This run uses the ASAP7 PDK with modified .lib files. The gates' delay, capacitance and power values were changed, so the results differ from those of the original ASAP7. The other PDK files (.lef, .gds, wire RC) are unchanged.

<file path="src/rtl/uart_pkg.sv">
// Shared definitions for the UART block: arbiter FSM encoding and a width helper.
// Latency: n/a (package only).
// Backpressure: n/a (package only).
package uart_pkg;

    typedef enum logic [1:0] {
        ST_IDLE  = 2'd0,
        ST_ISSUE = 2'd1,
        ST_CLEAR = 2'd2,
        ST_WAIT  = 2'd3
    } arb_state_e;

    // Bits needed to hold 0..value-1; never returns less than 1 so that
    // derived vectors always have a legal width.
    function automatic int clog2(input int value);
        int r;
        r = 0;
        while ((1 << r) < value) begin
            r = r + 1;
        end
        return (r < 1) ? 1 : r;
    endfunction

endpackage

</file>
<file path="src/rtl/rr_pick.sv">
// Round-robin picker: first set request at or above ptr, wrapping past the top.
// Latency: purely combinational.
// Backpressure: none; valid is low when no request is set.
module rr_pick
    import uart_pkg::*;
#(
    parameter int NUM_REQ = 4,
    parameter int IDX_W   = clog2(NUM_REQ)
) (
    input  logic [NUM_REQ-1:0] req,
    input  logic [IDX_W-1:0]   ptr,
    output logic               valid,
    output logic [IDX_W-1:0]   idx
);

    int best;
    int off;

    // Keep the set request with the smallest rotational distance from ptr.
    always_comb begin
        valid = 1'b0;
        idx   = '0;
        best  = NUM_REQ;
        off   = 0;
        for (int j = 0; j < NUM_REQ; j++) begin
            off = (j >= int'(ptr)) ? (j - int'(ptr)) : (j - int'(ptr) + NUM_REQ);
            if (req[IDX_W'(j)] && (off < best)) begin
                best  = off;
                valid = 1'b1;
                idx   = IDX_W'(j);
            end
        end
    end

endmodule

</file>
<file path="src/rtl/uart_tx_arbiter.sv">
// Shares one UART transmitter among NUM_REQ byte producers with round-robin priority.
// Latency: gnt/tx_start 1 cycle after a request is seen in IDLE; done 1 cycle after tx_done.
// Backpressure: requests are ignored while busy; a stalled frame is abandoned by the watchdog.
module uart_tx_arbiter
    import uart_pkg::*;
#(
    parameter int NUM_REQ        = 4,
    parameter int DATA_WIDTH     = 8,
    parameter int TIMEOUT_CYCLES = 4096
) (
    input  logic                          clk,
    input  logic                          reset,
    input  logic [NUM_REQ-1:0]            req,
    input  logic [NUM_REQ*DATA_WIDTH-1:0] req_data,
    output logic [NUM_REQ-1:0]            gnt,
    output logic [NUM_REQ-1:0]            done,
    output logic                          tx_start,
    output logic [DATA_WIDTH-1:0]         tx_data,
    input  logic                          tx_done,
    output logic                          busy,
    output logic [clog2(NUM_REQ)-1:0]     owner,
    output logic                          timeout_err,
    input  logic                          err_clr
);

    localparam int IW = clog2(NUM_REQ);
    localparam int WW = clog2(TIMEOUT_CYCLES);

    arb_state_e              state_q, state_d;
    logic [IW-1:0]           ptr_q, ptr_d;
    logic [IW-1:0]           owner_q, owner_d;
    logic [DATA_WIDTH-1:0]   tx_data_q, tx_data_d;
    logic [NUM_REQ-1:0]      gnt_q, gnt_d;
    logic [NUM_REQ-1:0]      done_q, done_d;
    logic                    tx_start_q, tx_start_d;
    logic                    busy_q, busy_d;
    logic                    terr_q, terr_d;
    logic [WW-1:0]           wdog_q, wdog_d;

    logic                    pick_valid;
    logic [IW-1:0]           pick_idx;
    logic [IW-1:0]           next_ptr;
    logic                    wdog_hit;
    logic [DATA_WIDTH-1:0]   req_bytes [NUM_REQ];

    for (genvar g = 0; g < NUM_REQ; g++) begin : g_unpack
        assign req_bytes[g] = req_data[g*DATA_WIDTH +: DATA_WIDTH];
    end

    rr_pick #(
        .NUM_REQ (NUM_REQ),
        .IDX_W   (IW)
    ) u_pick (
        .req   (req),
        .ptr   (ptr_q),
        .valid (pick_valid),
        .idx   (pick_idx)
    );

    // Priority always restarts just above whoever owned the last frame.
    assign next_ptr = (owner_q == IW'(NUM_REQ - 1)) ? '0 : owner_q + 1'b1;
    assign wdog_hit = (wdog_q == WW'(TIMEOUT_CYCLES - 1));

    // State register.
    always_ff @(posedge clk) begin
        if (reset) begin
            state_q <= ST_IDLE;
        end else begin
            state_q <= state_d;
        end
    end

    // Next-state: IDLE -> ISSUE -> CLEAR -> WAIT -> IDLE on completion or watchdog.
    always_comb begin
        state_d = state_q;
        case (state_q)
            ST_IDLE:  if (pick_valid) state_d = ST_ISSUE;
            ST_ISSUE: state_d = ST_CLEAR;
            ST_CLEAR: state_d = ST_WAIT;
            ST_WAIT:  if (tx_done || wdog_hit) state_d = ST_IDLE;
            default:  state_d = ST_IDLE;
        endcase
    end

    // Output/datapath next values; pulses default low, captured data holds.
    always_comb begin
        ptr_d      = ptr_q;
        owner_d    = owner_q;
        tx_data_d  = tx_data_q;
        gnt_d      = '0;
        done_d     = '0;
        tx_start_d = 1'b0;
        wdog_d     = wdog_q;
        terr_d     = err_clr ? 1'b0 : terr_q;
        case (state_q)
            ST_IDLE: begin
                if (pick_valid) begin
                    owner_d         = pick_idx;
                    tx_data_d       = req_bytes[pick_idx];
                    gnt_d[pick_idx] = 1'b1;
                    tx_start_d      = 1'b1;
                end
            end
            ST_CLEAR: begin
                // tx_done may still be the previous frame's level here; ignore it.
                wdog_d = '0;
            end
            ST_WAIT: begin
                wdog_d = wdog_q + 1'b1;
                if (tx_done) begin
                    done_d[owner_q] = 1'b1;
                    ptr_d           = next_ptr;
                end else if (wdog_hit) begin
                    // A new timeout beats a simultaneous clear.
                    terr_d = 1'b1;
                    ptr_d  = next_ptr;
                end
            end
            default: ;
        endcase
        busy_d = (state_d != ST_IDLE);
    end

    // Registered outputs and arbitration state.
    always_ff @(posedge clk) begin
        if (reset) begin
            ptr_q      <= '0;
            owner_q    <= '0;
            tx_data_q  <= '0;
            gnt_q      <= '0;
            done_q     <= '0;
            tx_start_q <= 1'b0;
            busy_q     <= 1'b0;
            terr_q     <= 1'b0;
            wdog_q     <= '0;
        end else begin
            ptr_q      <= ptr_d;
            owner_q    <= owner_d;
            tx_data_q  <= tx_data_d;
            gnt_q      <= gnt_d;
            done_q     <= done_d;
            tx_start_q <= tx_start_d;
            busy_q     <= busy_d;
            terr_q     <= terr_d;
            wdog_q     <= wdog_d;
        end
    end

    assign gnt         = gnt_q;
    assign done        = done_q;
    assign tx_start    = tx_start_q;
    assign tx_data     = tx_data_q;
    assign busy        = busy_q;
    assign owner       = owner_q;
    assign timeout_err = terr_q;

endmodule
</file>
<file path="config.mk">
export PLATFORM = asap7
export DESIGN_NAME = uart_tx_arbiter
export DESIGN_NICKNAME = d
export VERILOG_FILES = /design/src/rtl/uart_pkg.sv /design/src/rtl/rr_pick.sv /design/src/rtl/uart_tx_arbiter.sv
export SDC_FILE = /design/constraint.sdc
export NUM_CORES = 1
export LEC_CHECK = 0
export ABC_AREA = 1
export BUFFER_PORTS_ARGS = -buffer_cell BUFx4_ASAP7_75t_R
export CORE_ASPECT_RATIO = 0.7
export CORE_UTILIZATION = 35
export CORNER = TC
export CTS_CLUSTER_DIAMETER = 25
export CTS_CLUSTER_SIZE = 8
export DETAILED_ROUTE_END_ITERATION = 6
export SETUP_SLACK_MARGIN = 10.0
export SYNTH_ARGS = -nofsm -noshare
export SYNTH_HDL_FRONTEND = slang
export SYNTH_SLANG_ARGS = --single-unit
export TC_NLDM_LIB_FILES = /design/modified/asap7sc7p5t_AO_RVT_TT_nldm_211120.lib /design/modified/asap7sc7p5t_INVBUF_RVT_TT_nldm_220122.lib /design/modified/asap7sc7p5t_OA_RVT_TT_nldm_211120.lib /design/modified/asap7sc7p5t_SIMPLE_RVT_TT_nldm_211120.lib /design/modified/asap7sc7p5t_SEQ_RVT_TT_nldm_220123.lib
</file>
<file path="constraint.sdc">
# times in ps, capacitances in fF
create_clock -name clk -period 270 [get_ports clk]
set_input_delay 54 -clock clk [delete_from_list [all_inputs] [get_ports clk]]
set_output_delay 54 -clock clk [all_outputs]
set_load 1 [all_outputs]
</file>
<file path="asap7_excerpts/config.mk">
# Some lines of asap7/config.mk
# The design's config.mk overrides what is set with ?=.
export DONT_USE_CELLS          = *x1p*_ASAP7* *xp*_ASAP7*
export DONT_USE_CELLS          += SDF* ICG*
export IO_PLACER_H             ?= M4
export IO_PLACER_V             ?= M5
export MIN_ROUTING_LAYER       ?= M2
export MIN_CLK_ROUTING_LAYER   ?= M4
export MAX_ROUTING_LAYER       ?= M7
</file>
<file path="asap7_excerpts/tech.lef">
# Some lines of asap7/lef/asap7_tech_1x_201209.lef
LAYER M2
  TYPE ROUTING ;
  DIRECTION HORIZONTAL ;
  WIDTH 0.018 ;
  PITCH 0.045 0.036 ;
END M2
LAYER M3
  TYPE ROUTING ;
  DIRECTION VERTICAL ;
  PITCH 0.036 ;
  WIDTH 0.018 ;
END M3
LAYER M4
  TYPE ROUTING ;
  DIRECTION HORIZONTAL ;
  PITCH 0.048 ;
  WIDTH 0.024 ;
END M4
LAYER M5
  TYPE ROUTING ;
  DIRECTION VERTICAL ;
  PITCH 0.048 ;
  WIDTH 0.024 ;
END M5
LAYER M6
  TYPE ROUTING ;
  DIRECTION HORIZONTAL ;
  PITCH 0.064 ;
  WIDTH 0.032 ;
END M6
LAYER M7
  TYPE ROUTING ;
  DIRECTION VERTICAL ;
  PITCH 0.064 ;
  WIDTH 0.032 ;
  TYPE ROUTING ;
  DIRECTION VERTICAL ;
END M7
# Some lines of asap7/lef/asap7sc7p5t_28_R_1x_220121a.lef
SITE asap7sc7p5t
  CLASS CORE ;
  SIZE 0.054 BY 0.270 ;
END asap7sc7p5t
</file>
<file path="asap7_excerpts/setRC.tcl">
# Some lines of asap7/setRC.tcl
# Resistance in kohm and capacitance in fF, per um of wire. Final timing uses extracted values instead.
set_layer_rc -layer M2 -resistance 4.62311E-02 -capacitance 1.84542E-01
set_layer_rc -layer M3 -resistance 3.63251E-02 -capacitance 1.53955E-01
set_layer_rc -layer M4 -resistance 2.03083E-02 -capacitance 1.89434E-01
set_layer_rc -layer M5 -resistance 1.93005E-02 -capacitance 1.71593E-01
set_layer_rc -layer M6 -resistance 1.18619E-02 -capacitance 1.76146E-01
set_layer_rc -layer M7 -resistance 1.25311E-02 -capacitance 1.47030E-01
set_wire_rc -signal -resistance 3.23151E-02 -capacitance 1.73323E-01
set_wire_rc -clock -resistance 5.13971E-02 -capacitance 1.44549E-01
</file>
<file path="asap7_excerpts/modified/cells.lib">
/* modified .lib: these are not the original PDK's values */
/* An excerpt, not the whole library; the values are the modified ones that the flow read. It holds,
   for a selection of cell families, the type with the most total area after synthesis of the first
   run. It also covers part of the worst setup path after layout of the first run. Some of that
   path's arcs have their delay table, with only the index points near the path's slews and loads.
   Where several tables fit an arc's edges, the slowest sets its delay; tables that set no delay on
   this path are left out. Further tables are examples, with their first few index points only.
   Units and nominal conditions, the same in each file, are given once. Everything else is left out.
   */
/* /design/modified/asap7sc7p5t_AO_RVT_TT_nldm_211120.lib (modified) */
library (asap7sc7p5t_AO_RVT_TT_nldm_211120) {
  delay_model : table_lookup;
  capacitive_load_unit (1,ff);
  leakage_power_unit : "1pW";
  time_unit : "1ps";
  voltage_unit : "1V";
  nom_voltage : 0.7;
  lu_table_template (delay_template_7x7_x1) {
    variable_1 : input_net_transition;
    variable_2 : total_output_net_capacitance;
  }
  power_lut_template (power_template_7x7_x1) {
    variable_1 : input_transition_time;
    variable_2 : total_output_net_capacitance;
  }
  cell (AOI21x1_ASAP7_75t_R) {
    area : 0.11664;
    leakage_power () {
      value : 245.031;
    }
    pin (Y) {
      direction : output;
      function : "(!A1 * !B) + (!A2 * !B)";
      timing () {
        related_pin : "B";
        timing_sense : negative_unate;
        timing_type : combinational;
        when : "(A1 * !A2)";
        cell_fall (delay_template_7x7_x1) {
          index_1 ("10, 20");
          index_2 ("1.44, 2.88");
          values ( \
            "9.39394, 12.8242", \
            "12.2544, 15.9306" \
          );
        }
      }
      internal_power () {
        related_pin : "B";
        when : "(!A1 * !A2)";
        rise_power (power_template_7x7_x1) {
          index_1 ("5, 10, 20");
          index_2 ("0.36, 0.72");
          values ( \
            "0.210535, 0.213811", \
            "0.205767, 0.209841", \
            "0.205549, 0.205499" \
          );
        }
      }
    }
    pin (A1) {
      direction : input;
      capacitance : 0.934517;
      rise_capacitance : 0.923017;
      fall_capacitance : 0.934517;
    }
    pin (A2) {
      direction : input;
      capacitance : 0.809163;
      rise_capacitance : 0.809163;
      fall_capacitance : 0.808471;
    }
    pin (B) {
      direction : input;
      capacitance : 0.952871;
      rise_capacitance : 0.952871;
      fall_capacitance : 0.951216;
    }
  }
}
/* /design/modified/asap7sc7p5t_INVBUF_RVT_TT_nldm_220122.lib (modified) */
library (asap7sc7p5t_INVBUF_RVT_TT_nldm_211120) {
  lu_table_template (delay_template_7x7_x1) {
    variable_1 : input_net_transition;
    variable_2 : total_output_net_capacitance;
  }
  cell (BUFx2_ASAP7_75t_R) {
    area : 0.0729;
    leakage_power () {
      value : 139.155;
    }
    pin (Y) {
      direction : output;
      function : "A";
      timing () {
        related_pin : "A";
        timing_sense : positive_unate;
        timing_type : combinational;
        cell_rise (delay_template_7x7_x1) {
          index_1 ("5, 10");
          index_2 ("1.44, 2.88");
          values ( \
            "13.3685, 15.9859", \
            "14.7718, 17.3342" \
          );
        }
      }
    }
    pin (A) {
      direction : input;
      capacitance : 0.534279;
      rise_capacitance : 0.534279;
      fall_capacitance : 0.53423;
    }
  }
  cell (INVx1_ASAP7_75t_R) {
    area : 0.04374;
    leakage_power () {
      value : 68.0412;
    }
    pin (Y) {
      direction : output;
      function : "!A";
    }
    pin (A) {
      direction : input;
      capacitance : 0.582732;
      rise_capacitance : 0.582732;
      fall_capacitance : 0.582468;
    }
  }
  cell (INVx3_ASAP7_75t_R) {
    area : 0.0729;
    pin (Y) {
      direction : output;
      function : "!A";
      timing () {
        related_pin : "A";
        timing_sense : negative_unate;
        timing_type : combinational;
        cell_fall (delay_template_7x7_x1) {
          index_1 ("20, 40, 80, 160");
          index_2 ("11.52, 23.04, 46.08");
          values ( \
            "15.4374, 24.3294, 42.2505", \
            "20.274, 29.5142, 47.4808", \
            "27.3781, 39.3385, 57.5452", \
            "36.8906, 53.4293, 77.6002" \
          );
        }
      }
    }
    pin (A) {
      direction : input;
      capacitance : 1.66085;
      rise_capacitance : 1.6598;
      fall_capacitance : 1.66085;
    }
  }
}
/* /design/modified/asap7sc7p5t_OA_RVT_TT_nldm_211120.lib (modified) */
library (asap7sc7p5t_OA_RVT_TT_nldm_211120) {
  lu_table_template (delay_template_7x7_x1) {
    variable_1 : input_net_transition;
    variable_2 : total_output_net_capacitance;
  }
  power_lut_template (power_template_7x7_x1) {
    variable_1 : input_transition_time;
    variable_2 : total_output_net_capacitance;
  }
  cell (OAI21x1_ASAP7_75t_R) {
    area : 0.11664;
    leakage_power () {
      value : 170.904;
    }
    pin (Y) {
      direction : output;
      function : "(!A1 * !A2) + (!B)";
      timing () {
        related_pin : "A1";
        timing_sense : negative_unate;
        timing_type : combinational;
        cell_rise (delay_template_7x7_x1) {
          index_1 ("5, 10, 20");
          index_2 ("0.72, 1.44");
          values ( \
            "9.40176, 11.9951", \
            "10.7822, 13.4016", \
            "13.6456, 16.4009" \
          );
        }
      }
      internal_power () {
        related_pin : "B";
        when : "(!A1 * A2)";
        rise_power (power_template_7x7_x1) {
          index_1 ("5, 10, 20");
          index_2 ("0.72, 1.44, 2.88");
          values ( \
            "0.42842, 0.433022, 0.440415", \
            "0.415941, 0.424275, 0.427304", \
            "0.410518, 0.412954, 0.422561" \
          );
        }
      }
    }
    pin (A1) {
      direction : input;
      capacitance : 0.88992;
      rise_capacitance : 0.88992;
      fall_capacitance : 0.87764;
    }
    pin (A2) {
      direction : input;
      capacitance : 0.761998;
      rise_capacitance : 0.761998;
      fall_capacitance : 0.761938;
    }
    pin (B) {
      direction : input;
      capacitance : 1.00055;
      rise_capacitance : 0.99884;
      fall_capacitance : 1.00055;
    }
  }
}
/* /design/modified/asap7sc7p5t_SIMPLE_RVT_TT_nldm_211120.lib (modified) */
library (asap7sc7p5t_SIMPLE_RVT_TT_nldm_211120) {
  lu_table_template (delay_template_7x7_x1) {
    variable_1 : input_net_transition;
    variable_2 : total_output_net_capacitance;
  }
  cell (AND3x1_ASAP7_75t_R) {
    area : 0.08748;
    leakage_power () {
      value : 133.003;
    }
    pin (Y) {
      direction : output;
      function : "(A * B * C)";
      timing () {
        related_pin : "A";
        timing_sense : positive_unate;
        timing_type : combinational;
        cell_rise (delay_template_7x7_x1) {
          index_1 ("5, 10, 20");
          index_2 ("0.72, 1.44");
          values ( \
            "20.808, 24.4013", \
            "22.039, 25.6773", \
            "24.7618, 28.2955" \
          );
        }
      }
    }
    pin (A) {
      direction : input;
      capacitance : 0.60155;
      rise_capacitance : 0.600884;
      fall_capacitance : 0.60155;
    }
    pin (B) {
      direction : input;
      capacitance : 0.564075;
      rise_capacitance : 0.564075;
      fall_capacitance : 0.551923;
    }
    pin (C) {
      direction : input;
      capacitance : 0.563336;
      rise_capacitance : 0.563336;
      fall_capacitance : 0.550063;
    }
  }
  cell (NAND2x1_ASAP7_75t_R) {
    area : 0.08748;
    leakage_power () {
      value : 111.307;
    }
    pin (Y) {
      direction : output;
      function : "(!A) + (!B)";
    }
    pin (A) {
      direction : input;
      capacitance : 0.980281;
      rise_capacitance : 0.980281;
      fall_capacitance : 0.944431;
    }
    pin (B) {
      direction : input;
      capacitance : 0.980428;
      rise_capacitance : 0.978955;
      fall_capacitance : 0.980428;
    }
  }
  cell (NAND2x2_ASAP7_75t_R) {
    area : 0.1458;
    pin (Y) {
      direction : output;
      function : "(!A) + (!B)";
      timing () {
        related_pin : "A";
        timing_sense : negative_unate;
        timing_type : combinational;
        cell_fall (delay_template_7x7_x1) {
          index_1 ("40, 80");
          index_2 ("1.44, 2.88");
          values ( \
            "12.1555, 15.0494", \
            "14.9365, 18.8788" \
          );
        }
      }
    }
    pin (A) {
      direction : input;
      capacitance : 1.90283;
      rise_capacitance : 1.90283;
      fall_capacitance : 1.82906;
    }
    pin (B) {
      direction : input;
      capacitance : 2.01912;
      rise_capacitance : 2.01776;
      fall_capacitance : 2.01912;
    }
  }
  cell (NOR2x1_ASAP7_75t_R) {
    area : 0.08748;
    leakage_power () {
      value : 176.435;
    }
    pin (Y) {
      direction : output;
      function : "(!A * !B)";
    }
    pin (A) {
      direction : input;
      capacitance : 0.75102;
      rise_capacitance : 0.722807;
      fall_capacitance : 0.75102;
    }
    pin (B) {
      direction : input;
      capacitance : 0.762885;
      rise_capacitance : 0.762885;
      fall_capacitance : 0.761033;
    }
  }
  cell (NOR2x2_ASAP7_75t_R) {
    area : 0.1458;
    pin (Y) {
      direction : output;
      function : "(!A * !B)";
      timing () {
        related_pin : "B";
        timing_sense : negative_unate;
        timing_type : combinational;
        cell_rise (delay_template_7x7_x1) {
          index_1 ("10, 20, 40");
          index_2 ("1.44, 2.88");
          values ( \
            "9.00077, 11.7148", \
            "11.3097, 14.5691", \
            "14.3987, 18.6511" \
          );
        }
      }
    }
    pin (A) {
      direction : input;
      capacitance : 1.44809;
      rise_capacitance : 1.39698;
      fall_capacitance : 1.44809;
    }
    pin (B) {
      direction : input;
      capacitance : 1.53812;
      rise_capacitance : 1.53812;
      fall_capacitance : 1.53264;
    }
  }
  cell (OR3x1_ASAP7_75t_R) {
    area : 0.08748;
    leakage_power () {
      value : 116.568;
    }
    pin (Y) {
      direction : output;
      function : "(A) + (B) + (C)";
      timing () {
        related_pin : "A";
        timing_sense : positive_unate;
        timing_type : combinational;
        cell_rise (delay_template_7x7_x1) {
          index_1 ("5, 10");
          index_2 ("0.72, 1.44, 2.88");
          values ( \
            "8.51501, 10.4736, 14.1956", \
            "9.58746, 11.5423, 15.2703" \
          );
        }
      }
    }
    pin (A) {
      direction : input;
      capacitance : 0.615169;
      rise_capacitance : 0.615169;
      fall_capacitance : 0.612988;
    }
    pin (B) {
      direction : input;
      capacitance : 0.575184;
      rise_capacitance : 0.563413;
      fall_capacitance : 0.575184;
    }
    pin (C) {
      direction : input;
      capacitance : 0.575482;
      rise_capacitance : 0.562612;
      fall_capacitance : 0.575482;
    }
  }
  cell (TIELOx1_ASAP7_75t_R) {
    area : 0.04374;
    leakage_power () {
      value : 1.6887;
    }
    pin (L) {
      direction : output;
      function : "0";
    }
  }
}
/* /design/modified/asap7sc7p5t_SEQ_RVT_TT_nldm_220123.lib (modified) */
library (asap7sc7p5t_SEQ_RVT_TT_nldm_220123) {
  lu_table_template (delay_template_7x7) {
    variable_1 : input_net_transition;
    variable_2 : total_output_net_capacitance;
  }
  power_lut_template (passive_power_template_7x1) {
    variable_1 : input_transition_time;
  }
  cell (DFFHQNx1_ASAP7_75t_R) {
    area : 0.2916;
    leakage_power () {
      value : 404.337;
    }
    pin (QN) {
      direction : output;
      function : "IQN";
      timing () {
        related_pin : "CLK";
        timing_sense : non_unate;
        timing_type : rising_edge;
        cell_rise (delay_template_7x7) {
          index_1 ("20, 40");
          index_2 ("5.76, 11.52");
          values ( \
            "56.1553, 73.1722", \
            "60.0465, 77.0731" \
          );
        }
      }
    }
    pin (CLK) {
      direction : input;
      capacitance : 0.531704;
      rise_capacitance : 0.531403;
      fall_capacitance : 0.531704;
      internal_power () {
        when : "(!D * !QN)";
        fall_power (passive_power_template_7x1) {
          index_1 ("5, 10");
          values ( \
            "0.608267, 0.604629" \
          );
        }
      }
    }
    pin (D) {
      direction : input;
      capacitance : 0.625881;
      rise_capacitance : 0.625881;
      fall_capacitance : 0.622391;
    }
    ff (IQN,IQNN) {
      clocked_on : "CLK";
      next_state : "!D";
    }
  }
}
</file>
# results with the modified .lib
# == Yosys cells after proc, flatten, opt, wreduce, memory -nomap -nowiden ==
# Index checks and enable logic that the tools add are counted.
# classes
bitwise_logic,5
muxes,25
reduce_logical,14
addsub,6
n_lt_le_gt_ge,9
eq_ne,5
# op_table
cell,n
32-bit two-way mux,3
"32-bit by 4-bit adder with 32-bit output, second input constant",2
32-bit less-than comparator,1
"32-bit by 4-bit less-than comparator with 1-bit output, second input constant",1
12-bit case mux with 2 select lines,1
8-bit binary-select mux with 2-bit select,1
8-bit two-way mux,2
"12-bit by 1-bit adder with 12-bit output, second input constant",1
"12-bit == test, second input constant",1
1-bit two-way mux,10
2-bit two-way mux,5
2-bit case mux with 4 select lines,1
"2-bit == test, second input constant",3
"2-bit by 3-bit less-than comparator with 1-bit output, second input constant",2
2-bit nonzero test,3
3-bit OR reduction,2
"1-bit by 2-bit subtractor with 3-bit output, first input constant",2
1-bit demux with 2-bit select,2
"1-bit by 2-bit >= comparator with 1-bit output, first input constant",2
"2-bit by 1-bit >= comparator with 1-bit output, second input constant",2
1-bit logical AND,4
1-bit NOT,4
2-bit AND reduction,2
"3-bit >= comparator, second input constant",1
6 further kinds,6
# totals
out_inout_bits,21
in_bits,40
reg_bits,37

# == Logic depth before layout (Yosys ltp) ==
# Gate-level depths: netlist of the first run.
# depth
depth_word,13
ltp_mapped,7
ltp_nobuf,7

# == By module ==
# A second synthesis of the first run with hierarchy kept.
# unflattened
cells_unflattened,218
area_unflattened_um2,27.775
# by_module_without_submodules
mod,n_inst,seq_area_each_um2,area_per_inst_um2,cells_per_inst
uart_tx_arbiter,1,10.789,27.163,210
rr_pick,1,0.000,0.612,8

# == Worst setup path after synthesis of the first run ==
# Ideal clock, no wire load.
# synth_path
kind,reg2reg
start,reg state_q[1]
end,"reg tx_data_q[5], in the netlist tx_data[5]"
required_time_ps,255.1
period_less_slack_ps,165.9
slack_ps,104.1
path_stages_with_launch,8
t_arrival_ps,151.0
n_path_buf,2
cell_sequence,DFFHQNx1 -> BUFx6f -> NAND2x2 -> AOI21x1 -> INVx3 -> BUFx6f -> OR4x1 -> OAI21x1
# synth_via
elab_chain_len,2
# synth_rtl
element,line,source
"start, declared",uart_tx_arbiter.sv:29,"arb_state_e state_q, state_d;"
"start signal, assigned",uart_tx_arbiter.sv:69,state_q <= state_d;
2-bit logical NOT,uart_tx_arbiter.sv:95,case (state_q)
2-bit AND reduction (no line),-,
"end signal, assigned",uart_tx_arbiter.sv:139,tx_data_q <= tx_data_d;
"end, declared",uart_tx_arbiter.sv:32,"logic [DATA_WIDTH-1:0] tx_data_q, tx_data_d;"
# Every way passes these cells.
# A chain may end at the register's enable or synchronous reset.

# == Worst setup path after layout of the first run ==
# layout_path
start,reg state_q[1]
end,"reg busy_q, in the netlist busy"
# layout_via
elab_chain_len,3
elab_cells_between_ends,8
# layout_rtl
element,line,source
"2-bit == test, or another cell as far along",uart_tx_arbiter.sv:76,case (state_q)
2-bit case mux with 4 select lines *,uart_tx_arbiter.sv:76,
2-bit nonzero test *,uart_tx_arbiter.sv:121,busy_d = (state_d != ST_IDLE);
"end signal, assigned",uart_tx_arbiter.sv:143,busy_q <= busy_d;
"end, declared",uart_tx_arbiter.sv:36,"logic busy_q, busy_d;"
# Mark *: on every way between the ends. The rest lies on a longest branch, timed or not.

# == Use of the excerpt's cells after synthesis of the first run ==
# synth_cells_by_type
cell,n,area_um2
DFFHQNx1,32,9.331
OAI21x1,18,2.100
AOI21x1,17,1.983
INVx1,40,1.750
NAND2x1,19,1.662
NOR2x1,18,1.575
BUFx2,11,0.802
OR3x1,7,0.612
AND3x1,4,0.350
NOR2x2,2,0.292
NAND2x2,1,0.146
INVx3,1,0.073
TIELOx1,1,0.044
other types (12),36,3.718
all cells,207,24.436

# == Cell delays on the worst setup path of the routed design of the first run ==
# Extracted parasitics: loads include the wires, and delays are computed at the effective capacitance, not at the whole load.
# layout_path_start
kind,reg2reg
launch_clk_at_ps,38.5
# layout_path_arcs
cell,pins,edge_in_out,wire_delay_in_ps,in_slew_ps,fanout,output_load_fF,cell_delay_ps,t_out_ps
DFFHQNx1,CLK->QN,rise->rise,0.0,24.2,6,7.34,61.4,99.9
NAND2x2,A->Y,rise->fall,0.6,55.2,2,1.95,14.3,114.8
AOI21x1,B->Y,fall->rise,0.2,14.9,9,6.53,32.8,147.8
INVx3,A->Y,rise->fall,0.6,59.5,11,12.64,24.1,172.5
NOR2x2,B->Y,fall->rise,1.7,31.3,2,1.83,14.1,188.3
AOI21x1,B->Y,rise->fall,0.1,16.7,2,1.64,11.8,200.2
NAND2x1,B->Y,fall->rise,0.1,18.2,1,0.87,12.5,212.8
# layout_path_end
t_arrival_ps,212.9
required_time_ps,301.9
slack_ps,89.0

# results with the modified .lib
==> key figures, run 1 <==
Outcome
  • Outcome: finished, final reports clean

Placement
  • Port buffer count: 37
  • Placed standard-cell area: 28.9 um^2
  • Placer's final routability congestion estimate: 0.489
  • DP Wirelength: 336 um

Min path
  • Sink of the worst hold path: tx_data[5]
  • Start point of the worst hold path: tx_data[5]
  • Worst Hold Class: register to register
  • Min-Delay Path Depth: 1

Setup path
  • Length in cells of the worst reg-to-reg path: 6
  • Buffering stage count on the worst path with inverters included: 1
  • Worst setup slack for register-to-register paths: 89 ps
  • CP Data Arrival Time: 213 ps
  • Maximum net fanout on the critical path: 11
  • Worst path top cell family by delay: flip-flops
  • Worst Setup Path Type: register to register
  • Maximum cell stage delay along the critical path: 61 ps
  • Cell occurring most often along the worst timing path: AOI21x1_ASAP7_75t_R
  • Cell breakdown of the critical path: NAND2x2 -> AOI21x1 -> INVx3 -> NOR2x2 -> AOI21x1 -> NAND2x1
  • Launch point of the worst reg-to-reg path: state_q[1]
  • Data required time at the worst endpoint: 302 ps
  • Master of the slowest instance on the critical path: DFFHQNx1_ASAP7_75t_R
  • Startpoint type of the worst setup path: register
  • Critical Path End Type: register
  • Reg2reg end: busy
  • Levels on crit path: 6

Global routing
  • Global-route usage over all layers: 0.0534
  • First-pass GRT wire length: 729 um
  • Largest net degree at the start of global routing: 19
  • M2 Track Usage GR: 0.125
  • M4 track demand over resource in global routing: 0.0288
  • Vias in the first global route: 1674
  • M3 track utilization from global routing: 0.0866
  • GRT overflow: 0
  • Most utilized layer in the global route result: M2

Synthesis
  • Seq cells post-synth: 32
  • Seq/Total Area, Yosys: 0.382
  • Top flip-flop cell by instance count after synthesis: DFFHQNx1_ASAP7_75t_R
  • Share of synthesized registers carrying an async set or reset: 0
  • Gate Count Post-Synth: 207
  • Post-Syn Area per Cell: 0.118 um^2
  • Combined area of all synthesized cells: 24.4 um^2
  • Distinct cell type count of the synthesized netlist: 25
  • Yosys warnings: 1

Power and ir drop
  • Power density cells: 11600 nW/um^2
  • Leak pwr: 36.6 nW
  • Total power of the final layout: 341 uW
  • Peak supply drop: 2.93 mV

Floorplanning
  • Num ports: 61
  • Core region area: 67.1 um^2
  • Row count: 25
  • Y dimension of the die: 8.99 um
  • Overall die width: 12.0 um
  • Die ar.: 108 um^2
  • Initial Utilization: 0.364

Route
  • WL M3: 176 um
  • Number of search-and-repair iterations in the first detailed-routing pass: 2
  • DR vias: 1674
  • Average routed wire per standard cell: 1.47 um
  • Drt drc: 0
  • Detailed Route WL: 433 um
  • Post-detailed-route via-to-cell ratio: 5.67
  • Number of design-rule violations left by the first detailed-router iteration: 8
  • Total M4 wirelength after detailed routing: 38 um
  • Detail Route Antenna Nets: 0
  • M2 wire length: 194 um

Cells and area
  • Net count reported at finish: 284
  • Antenna diodes: 0
  • Filler Cells Inserted: 350
  • Post-route cell area: 29.5 um^2
  • Fraction of the core area covered by cells at the end of the flow: 0.440
  • Fraction of layout instances using a drive strength above 1: 0.294
  • Signed area change from the synthesized netlist to the final layout: 20.7%

Clock network
  • Root buffer cell: BUFx2_ASAP7_75t_R
  • Level count of the clock H-tree: 2
  • Clock insertion delay at the later pin of the skew report: 39 ps
  • Maximum buffer depth of the clock tree: 2
  • Number of clock sinks: 32
  • Count of hold buffers inserted by post-cts repair: 0
  • Count of instances resized after the clock tree is built: 0
  • Worst-path clk slew: 24 ps
  • Number of buffers created by CTS: 5
  • Post-CTS setup-driven buffer insertion count: 0
  • CTS tree: built

Timing
  • Final critical path time including I/O delays and setup: 181 ps
  • Post-route worst hold slack: 36.5 ps
  • Max Clock Skew: 3.76 ps
  • Worst Max-Slew Pin Slew: 70.8 ps
  • Accumulated negative setup slack: 0 ps
  • Maximum operating frequency: 5.52 GHz
  • Final critical-path share of the clock period: 0.670
  • Max-Slew Margin vs Limit: 0.779
  • Number of endpoints failing setup at the final stage: 0
  • Total count of max-transition violations in the final report: 0
  • Final Hold Violating Endpoints: 0
  • Setup repair after global routing missed its margin: no

Job
  • Max-cap violation count: 0
==> worst max path at each step <==
| stage | from | endpoint |
|---|---|---|
| floorplan | state_q[1] | tx_data[5] |
| global placement | reset | busy |
| detailed placement | reset | busy |
| CTS | state_q[1] | busy |
| global route | state_q[1] | busy |
| finish | state_q[1] | busy |
==> sequential cells by signal, summed over array words and instances (netlist names) <==
signal,count
tx_data,8
busy,1
done,2
wdog_q,12
owner,1
timeout_err,1
ptr_q,2
tx_start,1
gnt,2
state_q,2
==> Yosys cell counts (2+ instances only) <==
cell	instances	area, um^2
INVx1_ASAP7_75t_R	40	1.75
DFFHQNx1_ASAP7_75t_R	32	9.33
NAND2x1_ASAP7_75t_R	19	1.66
NOR2x1_ASAP7_75t_R	18	1.57
OAI21x1_ASAP7_75t_R	18	2.10
AOI21x1_ASAP7_75t_R	17	1.98
OA21x2_ASAP7_75t_R	13	1.33
BUFx2_ASAP7_75t_R	11	0.802
OR3x1_ASAP7_75t_R	7	0.612
AO21x1_ASAP7_75t_R	6	0.525
AND3x1_ASAP7_75t_R	4	0.350
AND2x2_ASAP7_75t_R	3	0.262
OR4x1_ASAP7_75t_R	3	0.306
AND4x1_ASAP7_75t_R	2	0.204
BUFx6f_ASAP7_75t_R	2	0.292
NOR2x2_ASAP7_75t_R	2	0.292
OR2x2_ASAP7_75t_R	2	0.175
==> stage by stage <==
step | cells | worst slack, ps
detailed placement | 287 | 69.9
finish | 295 | 89.0
global placement | 287 | 68.3
CTS | 295 | 86.7
floorplan | 211 | 104
global route | 295 | 78.1
==> layout by cell type (no fill, tap or decap) <==
| master | instances |
|---|---|
| INVx1_ASAP7_75t_R | 40 |
| BUFx4_ASAP7_75t_R | 37 |
| DFFHQNx1_ASAP7_75t_R | 32 |
| NAND2x1_ASAP7_75t_R | 19 |
| NOR2x1_ASAP7_75t_R | 18 |
| OAI21x1_ASAP7_75t_R | 18 |
| AOI21x1_ASAP7_75t_R | 17 |
| OA21x2_ASAP7_75t_R | 13 |
| OR3x1_ASAP7_75t_R | 7 |
| BUFx2_ASAP7_75t_R | 7 |
| AO21x1_ASAP7_75t_R | 6 |
| TIELOx1_ASAP7_75t_R | 5 |
| AND3x1_ASAP7_75t_R | 4 |
| OR4x1_ASAP7_75t_R | 3 |
| AND2x2_ASAP7_75t_R | 3 |
| NOR2x2_ASAP7_75t_R | 2 |
| OR2x2_ASAP7_75t_R | 2 |
| AND4x1_ASAP7_75t_R | 2 |
| INVx2_ASAP7_75t_R | 2 |
| BUFx3_ASAP7_75t_R | 2 |
| NAND2x2_ASAP7_75t_R | 1 |
| INVx3_ASAP7_75t_R | 1 |
| NOR3x1_ASAP7_75t_R | 1 |
| OA22x2_ASAP7_75t_R | 1 |
| OA211x2_ASAP7_75t_R | 1 |
| AOI22x1_ASAP7_75t_R | 1 |
==> per-layer routing <==
metal,share of wire,up-vias
M7,0,-
M6,0,0
M5,0.053,0
M4,0.088,32
M3,0.41,78
M2,0.45,849
M1,-,715
==> cells by family (layout without fill, tap and decap cells) <==
kind of cell           count (synthesis)  count (layout)  share of synthesized area
AOI/OAI and AO/OA                     57              57                      0.260
buffers and inverters                 55              89                      0.122
DFF                                   32              32                      0.382
other                                  1               5                    0.00179
and+or+nand+nor                       62              62                      0.235
==> layout make-up <==
| type | instances | area (um^2) | area share |
|---|---|---|---|
| sequential | 32 | 9.33 | 0.316 |
| inverter | 42 | 1.88 | 0.0638 |
| tap | 50 | 1.46 | 0.0494 |
| timing repair buffer | 39 | 3.95 | 0.134 |
| multi-input combinational | 119 | 12.1 | 0.410 |
| tie | 5 | 0.219 | 0.00741 |
| clock buffer | 7 | 0.510 | 0.0173 |
| clock inverter | 1 | 0.0583 | 0.00198 |
==> power breakdown <==
part	internal [mW]	switching [mW]	leakage, nW
Clock	0.0316	0.0488	0.555
Combinational	0.0455	0.0432	23.6
Sequential	0.165	0.00693	12.5
Total	0.242	0.0989	36.6
Note: power is estimated with default switching activity, not from simulation.
==> run 2, diff against run 1 <==
--- a/config.mk
+++ b/config.mk
@@ -5,7 +5,7 @@
 export SDC_FILE = /design/constraint.sdc
 export NUM_CORES = 1
 export LEC_CHECK = 0
-export ABC_AREA = 1
+export ABC_AREA = 0
 export BUFFER_PORTS_ARGS = -buffer_cell BUFx4_ASAP7_75t_R
 export CORE_ASPECT_RATIO = 0.7
 export CORE_UTILIZATION = 35
==> constraint.sdc (replaced) <==
# times in ps, capacitances in fF
create_clock -name clk -period 170 [get_ports clk]
set_input_delay 34 -clock clk [delete_from_list [all_inputs] [get_ports clk]]
set_output_delay 34 -clock clk [all_outputs]
set_load 1 [all_outputs]
# results with the modified .lib
==> run 2 against run 1 <==
Critical endpoint is now wdog_q[11]. Cell count is 2.0% higher. Combinational power is 65% higher. Die area is 3.4% higher. Final area is 7.0% higher. Clock skew hardly changed.
==> key figures, run 2 <==
Outcome
  • Outcome: finished, final reports clean

Placement
  • DP Wirelength: 367 um (+9.3%)
  • Inst Count DP: 287 (unchanged)
  • Placer's final routability congestion estimate: 0.509 (+4.0%)
  • Port buffer count: 37 (unchanged)

Clock network
  • Root buffer cell: BUFx2_ASAP7_75t_R
  • Level count of the clock H-tree: 2 (unchanged)
  • Worst-path clk slew: 27 ps (+3 ps)
  • Number of buffers created by CTS: 5 (unchanged)
  • Maximum buffer depth of the clock tree: 2 (unchanged)
  • Count of hold buffers inserted by post-cts repair: 0 (unchanged)
  • Number of clock sinks: 32 (unchanged)
  • Count of instances resized after the clock tree is built: 0 (unchanged)
  • CTS tree: built
  • Clock insertion delay at the later pin of the skew report: 40 ps (about the same)

Power and ir drop
  • Power density cells: 17300 nW/um^2 (+50%)
  • Leak pwr: 39.4 nW (+7.5%)
  • Total power of the final layout: 547 uW (+60%)
  • Peak supply drop: 6.17 mV (+110%)

Timing
  • Accumulated negative setup slack: 0 ps (unchanged)
  • Setup repair after global routing missed its margin: yes
  • Max-Slew Margin vs Limit: 0.790 (+0.0118)
  • Maximum operating frequency: 6.15 GHz (+11%)
  • Total count of max-transition violations in the final report: 0 (unchanged)
  • Final critical path time including I/O delays and setup: 163 ps (-18.4 ps)
  • Final critical-path share of the clock period: 0.957 (+0.286)
  • Max Clock Skew: 3.79 ps (+0.0301 ps)
  • Post-route worst hold slack: 14.4 ps (-22.1 ps)
  • Worst Max-Slew Pin Slew: 67.1 ps (-3.76 ps)
  • Number of endpoints failing setup at the final stage: 0 (unchanged)
  • Final Hold Violating Endpoints: 0 (unchanged)

Cells and area
  • Most frequent cells in the layout: 37 x BUFx4_ASAP7_75t_R, 32 x INVx1_ASAP7_75t_R, 32 x DFFHQNx1_ASAP7_75t_R, 21 x BUFx3_ASAP7_75t_R, 14 x OA21x2_ASAP7_75t_R
  • Signed area change from the synthesized netlist to the final layout: 24.0%
  • Antenna diodes: 0 (unchanged)
  • Flip-flop count of the largest register, all copies and words added: 12 (unchanged)
  • Fraction of layout instances using a drive strength above 1: 0.422 (+0.128)
  • Largest reg by FF count: wdog_q
  • Filler-free cell count of the finished design: 301 (+2.0%)
  • Net count reported at finish: 288 (+1.4%)
  • Most common cell after layout, fill and taps aside: BUFx4_ASAP7_75t_R

Setup path
  • Critical Path End Type: register
  • Data required time at the worst endpoint: 208 ps (-93 ps)
  • Startpoint type of the worst setup path: register
  • Worst Setup Path Type: register to register
  • Maximum net fanout on the critical path: 5 (-6)
  • CP Data Arrival Time: 201 ps (-12 ps)

Route
  • Detailed Route WL: 494 um (+14%)
  • Post-detailed-route via-to-cell ratio: 6.20 (+9.2%)
  • Drt drc: 0 (unchanged)
  • Number of search-and-repair iterations in the first detailed-routing pass: 4 (+2)
  • Detail Route Antenna Nets: 0 (unchanged)
  • Average routed wire per standard cell: 1.64 um (+12%)
  • Number of design-rule violations left by the first detailed-router iteration: 32 (+24)
  • DR vias: 1865 (+11%)

Synthesis
  • Yosys warnings: 1 (unchanged)
  • Top flip-flop cell by instance count after synthesis: DFFHQNx1_ASAP7_75t_R
  • Share of synthesized registers carrying an async set or reset: 0 (unchanged)
  • Seq/Total Area, Yosys: 0.367 (-0.0153)
  • Gate Count Post-Synth: 201 (-2.9%)
  • Commonest cells post-synth: 32 x DFFHQNx1_ASAP7_75t_R, 32 x INVx1_ASAP7_75t_R, 19 x BUFx2_ASAP7_75t_R
  • Fraction of synthesized cell area taken by the top area cell type: 0.367 (-0.0153)
  • Largest cells by area after synthesis: DFFHQNx1_ASAP7_75t_R 37%, OA31x2_ASAP7_75t_R 7.7%, AOI21x1_ASAP7_75t_R 6.0%
  • Distinct cell type count of the synthesized netlist: 28 (+12%)
  • Post-Syn Area per Cell: 0.127 um^2 (+7.3%)
  • Seq cells post-synth: 32 (unchanged)
  • Cell type with the highest aggregate area in the netlist: DFFHQNx1_ASAP7_75t_R
  • Combined area of all synthesized cells: 25.5 um^2 (+4.2%)

Floorplanning
  • Row count: 26 (+4.0%)
  • Core region area: 71.3 um^2 (+6.3%)
  • Die ar.: 111 um^2 (+3.4%)
  • Num ports: 61 (unchanged)
  • Initial Utilization: 0.357 (-0.00714)
  • Y dimension of the die: 9.14 um (+1.6%)
  • Overall die width: 12.2 um (+1.7%)

Min path
  • Worst Hold Class: input pin to register

Global routing
  • GRT overflow: 0 (unchanged)
  • Vias in the first global route: 1770 (+5.7%)
  • Largest net degree at the start of global routing: 17 (-2)
  • Global-route usage over all layers: 0.0553 (+0.00185)
  • First-pass GRT wire length: 798 um (+9.5%)

Job
  • Max-cap violation count: 0 (unchanged)
==> run 2: cells by family (layout without fill, tap and decap cells) <==
logic type / Yosys count / count (layout) / synth area share
simple gates: 48 / 48 / 0.183
compound gates: 64 / 64 / 0.317
flops: 32 / 32 / 0.367
buf+inv: 56 / 100 / 0.132
other cells: 1 / 5 / 0.00172
==> run 2: metrics by stage <==
step                      cell area [um^2]  worst slack (ps)   util
after global routing                  31.6              3.49  0.443
after detailed placement              30.5            -0.692  0.428
final                                 31.6              7.38  0.443
after floorplan                       25.7             -12.6      -
after CTS                             31.2              6.74  0.438
after global placement                30.5            0.0596  0.428
==> run 2: critical path, cell delays in order (launching register included) <==
cell	delay, ps
DFFHQNx1_ASAP7_75t_R	41
OR5x1_ASAP7_75t_R	40
OR5x1_ASAP7_75t_R	26
AO21x1_ASAP7_75t_R	18
AO33x2_ASAP7_75t_R	35
==> run 2: repair_timing <==
item                       CTS  global route
setup buffers                2             4
setup endpoints to repair    6             7
pin swaps                    4             3
==> run 2: area by class of cell <==
| class | count | area, um^2 |
|---|---|---|
| inverter | 33 | 1.46 |
| multi-input combinational | 112 | 12.7 |
| timing repair buffer | 59 | 5.76 |
| sequential | 32 | 9.33 |
| clock buffer | 5 | 0.365 |
| tap | 52 | 1.52 |
| clock inverter | 3 | 0.204 |
| fill | 362 | 39.7 |
| tie | 5 | 0.219 |
==> run 2: path summary, 6_finish.rpt <==
kind                    start  cells past startpoint  slack, ps          end
setup / recovery    wdog_q[4]                      4          7   wdog_q[11]
hold / removal        err_clr                      3         14  timeout_err
setup reg to reg    wdog_q[4]                      4          7   wdog_q[11]
hold reg to reg   timeout_err                      2         48  timeout_err
==> run 2: layer usage <==
layer	global-route usage	wire length (um)	up-vias
M6	0	0	0
M1	-	-	773
M7	0	0	-
M4	0.0218	41	37
M2	0.136	224	966
M3	0.0887	200	89
M5	0.0265	28	0
==> run 2: report_power, final <==
group	internal, mW	total, mW	leakage (nW)	switching (mW)
Combinational	0.0855	0.146	26.2	0.0600
Sequential	0.261	0.271	12.5	0.00941
Clock	0.0431	0.131	0.620	0.0875
Total	0.390	0.547	39.4	0.157
==> run 3, diff against run 2 <==
--- a/config.mk
+++ b/config.mk
@@ -7,14 +7,18 @@
 export LEC_CHECK = 0
 export ABC_AREA = 0
 export BUFFER_PORTS_ARGS = -buffer_cell BUFx4_ASAP7_75t_R
+export CAP_MARGIN = 30
 export CORE_ASPECT_RATIO = 0.7
 export CORE_UTILIZATION = 35
 export CORNER = TC
 export CTS_CLUSTER_DIAMETER = 25
 export CTS_CLUSTER_SIZE = 8
 export DETAILED_ROUTE_END_ITERATION = 6
+export PLACE_DENSITY = 0.6
 export SETUP_SLACK_MARGIN = 10.0
 export SYNTH_ARGS = -nofsm -noshare
 export SYNTH_HDL_FRONTEND = slang
+export SYNTH_HIERARCHICAL = 1
+export SYNTH_MINIMUM_KEEP_SIZE = 0
 export SYNTH_SLANG_ARGS = --single-unit
 export TC_NLDM_LIB_FILES = /design/modified/asap7sc7p5t_AO_RVT_TT_nldm_211120.lib /design/modified/asap7sc7p5t_INVBUF_RVT_TT_nldm_220122.lib /design/modified/asap7sc7p5t_OA_RVT_TT_nldm_211120.lib /design/modified/asap7sc7p5t_SIMPLE_RVT_TT_nldm_211120.lib /design/modified/asap7sc7p5t_SEQ_RVT_TT_nldm_220123.lib
# results with the modified .lib
==> run 3 against run 2 <==
The run now ends with negative setup slack unresolved. Sequential cell count grew 5. Critical path type unchanged. Critical endpoint is now busy. Critical path depth stayed put. Power grew 38%. First-iteration DRC count rose by 78%. Non-clock buffer count is 33 higher. Final area increased by 27%. Sequential power grew 23%.
==> key figures, run 3 <==
Clock network
  • Number of clock sinks: 37 (+16%)
  • CTS tree: built
  • Root buffer cell: BUFx4_ASAP7_75t_R
  • Clock insertion delay at the later pin of the skew report: 43 ps (+2 ps)
  • Worst-path clk slew: 18 ps (-10 ps)
  • Maximum buffer depth of the clock tree: 2 (unchanged)
  • Number of buffers created by CTS: 5 (unchanged)
  • Count of hold buffers inserted by post-cts repair: 0 (unchanged)
  • Level count of the clock H-tree: 2 (unchanged)

Timing
  • Minimum setup slack in the final design: -3.53 ps (-10.9 ps)
  • Maximum operating frequency: 5.76 GHz (-6.3%)
  • Number of endpoints failing setup at the final stage: 11 (+11)
  • Final Hold Violating Endpoints: 0 (unchanged)
  • Final critical path time including I/O delays and setup: 174 ps (+10.9 ps)
  • Total count of max-transition violations in the final report: 0 (unchanged)
  • Max-Slew Margin vs Limit: 0.886 (+0.0953)
  • Worst Max-Slew Pin Slew: 36.6 ps (-30.5 ps)
  • Max Clock Skew: 2.26 ps (-1.53 ps)
  • Post-route worst hold slack: 18.0 ps (+3.58 ps)
  • Setup repair after global routing missed its margin: yes
  • Final critical-path share of the clock period: 1.02 (+0.0642)

Synthesis
  • Distinct cell type count of the synthesized netlist: 33 (+18%)
  • Top flip-flop cell by instance count after synthesis: DFFHQNx1_ASAP7_75t_R
  • Mapped Nets: 308
  • Combined area of all synthesized cells: 31.0 um^2 (+22%)
  • Fraction of synthesized cell area taken by the top area cell type: 0.348 (-0.0183)
  • Seq cells post-synth: 37 (+16%)
  • Commonest cells post-synth: 58 x INVx1_ASAP7_75t_R, 37 x DFFHQNx1_ASAP7_75t_R, 31 x OA211x2_ASAP7_75t_R
  • Yosys warnings: 33 (+32)
  • Gate Count Post-Synth: 268 (+33%)
  • Largest cells by area after synthesis: DFFHQNx1_ASAP7_75t_R 35%, OA211x2_ASAP7_75t_R 12%, INVx1_ASAP7_75t_R 8.2%
  • Share of synthesized registers carrying an async set or reset: 0 (unchanged)
  • Count leader, synth: INVx1_ASAP7_75t_R
  • Seq/Total Area, Yosys: 0.348 (-0.0183)
  • Post-Syn Area per Cell: 0.116 um^2 (-8.7%)
  • Cell type with the highest aggregate area in the netlist: DFFHQNx1_ASAP7_75t_R

Cells and area
  • Largest reg by FF count: wdog_q
  • Fraction of the core area covered by cells at the end of the flow: 0.474 (+0.0314)
  • Filler Cells Inserted: 422 (+17%)
  • Most common cell after layout, fill and taps aside: BUFx4_ASAP7_75t_R
  • Most frequent cells in the layout: 63 x BUFx4_ASAP7_75t_R, 55 x INVx1_ASAP7_75t_R, 36 x DFFHQNx1_ASAP7_75t_R, 31 x OA211x2_ASAP7_75t_R, 31 x BUFx3_ASAP7_75t_R
  • Flip-flop count of the largest register, all copies and words added: 12 (unchanged)
  • Fraction of layout instances using a drive strength above 1: 0.469 (+0.0472)
  • Signed area change from the synthesized netlist to the final layout: 29.4%
  • Net count reported at finish: 377 (+31%)
  • Antenna diodes: 0 (unchanged)
  • Filler-free cell count of the finished design: 393 (+31%)
  • Post-route cell area: 40.1 um^2 (+27%)

Route
  • Number of search-and-repair iterations in the first detailed-routing pass: 3 (-1)
  • Average routed wire per standard cell: 1.58 um (-3.6%)
  • Detailed Route WL: 622 um (+26%)
  • Post-detailed-route via-to-cell ratio: 6.21 (+0.16%)
  • DR vias: 2439 (+31%)
  • M2 wire length: 275 um (+23%)
  • Number of design-rule violations left by the first detailed-router iteration: 57 (+78%)
  • WL M3: 262 um (+31%)
  • Total M4 wirelength after detailed routing: 54 um (+32%)
  • Detail Route Antenna Nets: 0 (unchanged)
  • Drt drc: 0 (unchanged)

Floorplanning
  • Initial Utilization: 0.367 (+0.00943)
  • Row count: 28 (+7.7%)
  • Core region area: 84.5 um^2 (+19%)
  • Overall die width: 13.2 um (+8.6%)
  • Y dimension of the die: 9.87 um (+8.1%)
  • Num ports: 61 (unchanged)
  • Die ar.: 131 um^2 (+17%)

Global routing
  • GRT overflow: 0 (unchanged)
  • Largest net degree at the start of global routing: 37 (+20)
  • First-pass GRT wire length: 1040 um (+30%)
  • Vias in the first global route: 2375 (+34%)
  • Global-route usage over all layers: 0.0609 (+0.00566)

Min path
  • Start point of the worst hold path: err_clr
  • Worst Hold Class: input pin to register
  • Sink of the worst hold path: timeout_err
  • Min-Delay Path Depth: 3 (unchanged)

Setup path
  • Data required time at the worst endpoint: 209 ps (about the same)
  • Startpoint type of the worst setup path: register
  • Worst Setup Path Type: register to register
  • Worst setup slack for register-to-register paths: -4 ps (-11 ps)
  • Maximum net fanout on the critical path: 4 (-1)
  • Launch point of the worst reg-to-reg path: wdog_q[0]
  • Reg2reg end: busy
  • CP Data Arrival Time: 212 ps (+11 ps)
  • Critical Path End Type: register
  • Length in cells of the worst reg-to-reg path: 4 (unchanged)

Placement
  • Inst Count DP: 371 (+29%)
  • Port buffer count: 58 (+57%)
  • Placed standard-cell area: 37.8 um^2 (+24%)
  • DP Wirelength: 470 um (+28%)
  • Placer's final routability congestion estimate: 0.513 (+0.71%)

Power and ir drop
  • Power density cells: 18800 nW/um^2 (+8.5%)
  • Peak supply drop: 10.5 mV (+70%)
  • Leak pwr: 51.0 nW (+30%)
  • Total power of the final layout: 753 uW (+38%)

Job
  • Max-cap violation count: 0 (unchanged)

Outcome
  • Outcome: complete, but fails checks
  • Violated checks: negative setup slack
==> run 3: layout make-up <==
cell class	instances	area, um^2	area share
clock buffers	6	0.583	0.0146
clock inverters	1	0.0583	0.00146
inverters	59	2.67	0.0666
multi-input cells	140	15.1	0.378
flip-flops and latches	37	10.8	0.270
well taps	56	1.63	0.0407
tie cells	1	0.0437	0.00109
repair buffers	92	9.07	0.226
repair inverters	1	0.0729	0.00182
==> run 3: metrics by stage <==
stage / setup TNS (ps) / setup WS [ps]
after floorplan: -175 / -28.9
after global placement: -69.2 / -7.39
after detailed placement: -66.3 / -7.54
after CTS: -21.6 / -3.14
after global routing: -74.0 / -7.85
final: -24.2 / -3.53
==> run 3: repair_timing <==
action	4_1_cts	5_1_grt
endpoints found under the setup margin	16	23
setup buffers	9	4
gates cloned	2	0
resized for setup	4	5
pin swaps	26	13
==> run 3: per-layer routing <==
metal	share of wire	GRT usage
M2	0.44	0.147
M3	0.42	0.105
M4	0.087	0.0237
M5	0.048	0.0250
M6	0	0
M7	0	0
==> run 3: worst max path at each step <==
stage	from	to	slack, ps	depth (start not counted)
global placement	req[0]	tx_data[2]	-7	7
global route	ptr_q[0]	tx_data[2]	-8	8
CTS	wdog_q[4]	wdog_q[10]	-3	5
detailed placement	req[0]	tx_data[2]	-8	7
floorplan	wdog_q[0]	busy	-29	7
finish	wdog_q[0]	busy	-4	4
==> run 3: report_power, final <==
part / internal [mW] / switching (mW) / leakage, nW / total (mW)
clock: 0.0706 / 0.0864 / 0.746 / 0.157
sequential: 0.319 / 0.0135 / 14.6 / 0.332
combinational: 0.158 / 0.107 / 35.7 / 0.264
total: 0.547 / 0.206 / 51.0 / 0.753
==> run 3: kinds of logic after synthesis <==
kind of cell,after synthesis,synth area share
flops,37,0.348
buf+inv,91,0.170
other cells,1,0.00141
xor+xnor,1,0.00518
simple gates,73,0.224
compound gates,65,0.251
==> run 3: worst max-delay path, stage by stage (launching register included) <==
cell and delay [ps]:
DFFHQNx1_ASAP7_75t_R 39, OR5x1_ASAP7_75t_R 36, OR5x1_ASAP7_75t_R 39, AND2x4_ASAP7_75t_R 23, OA211x2_ASAP7_75t_R 31
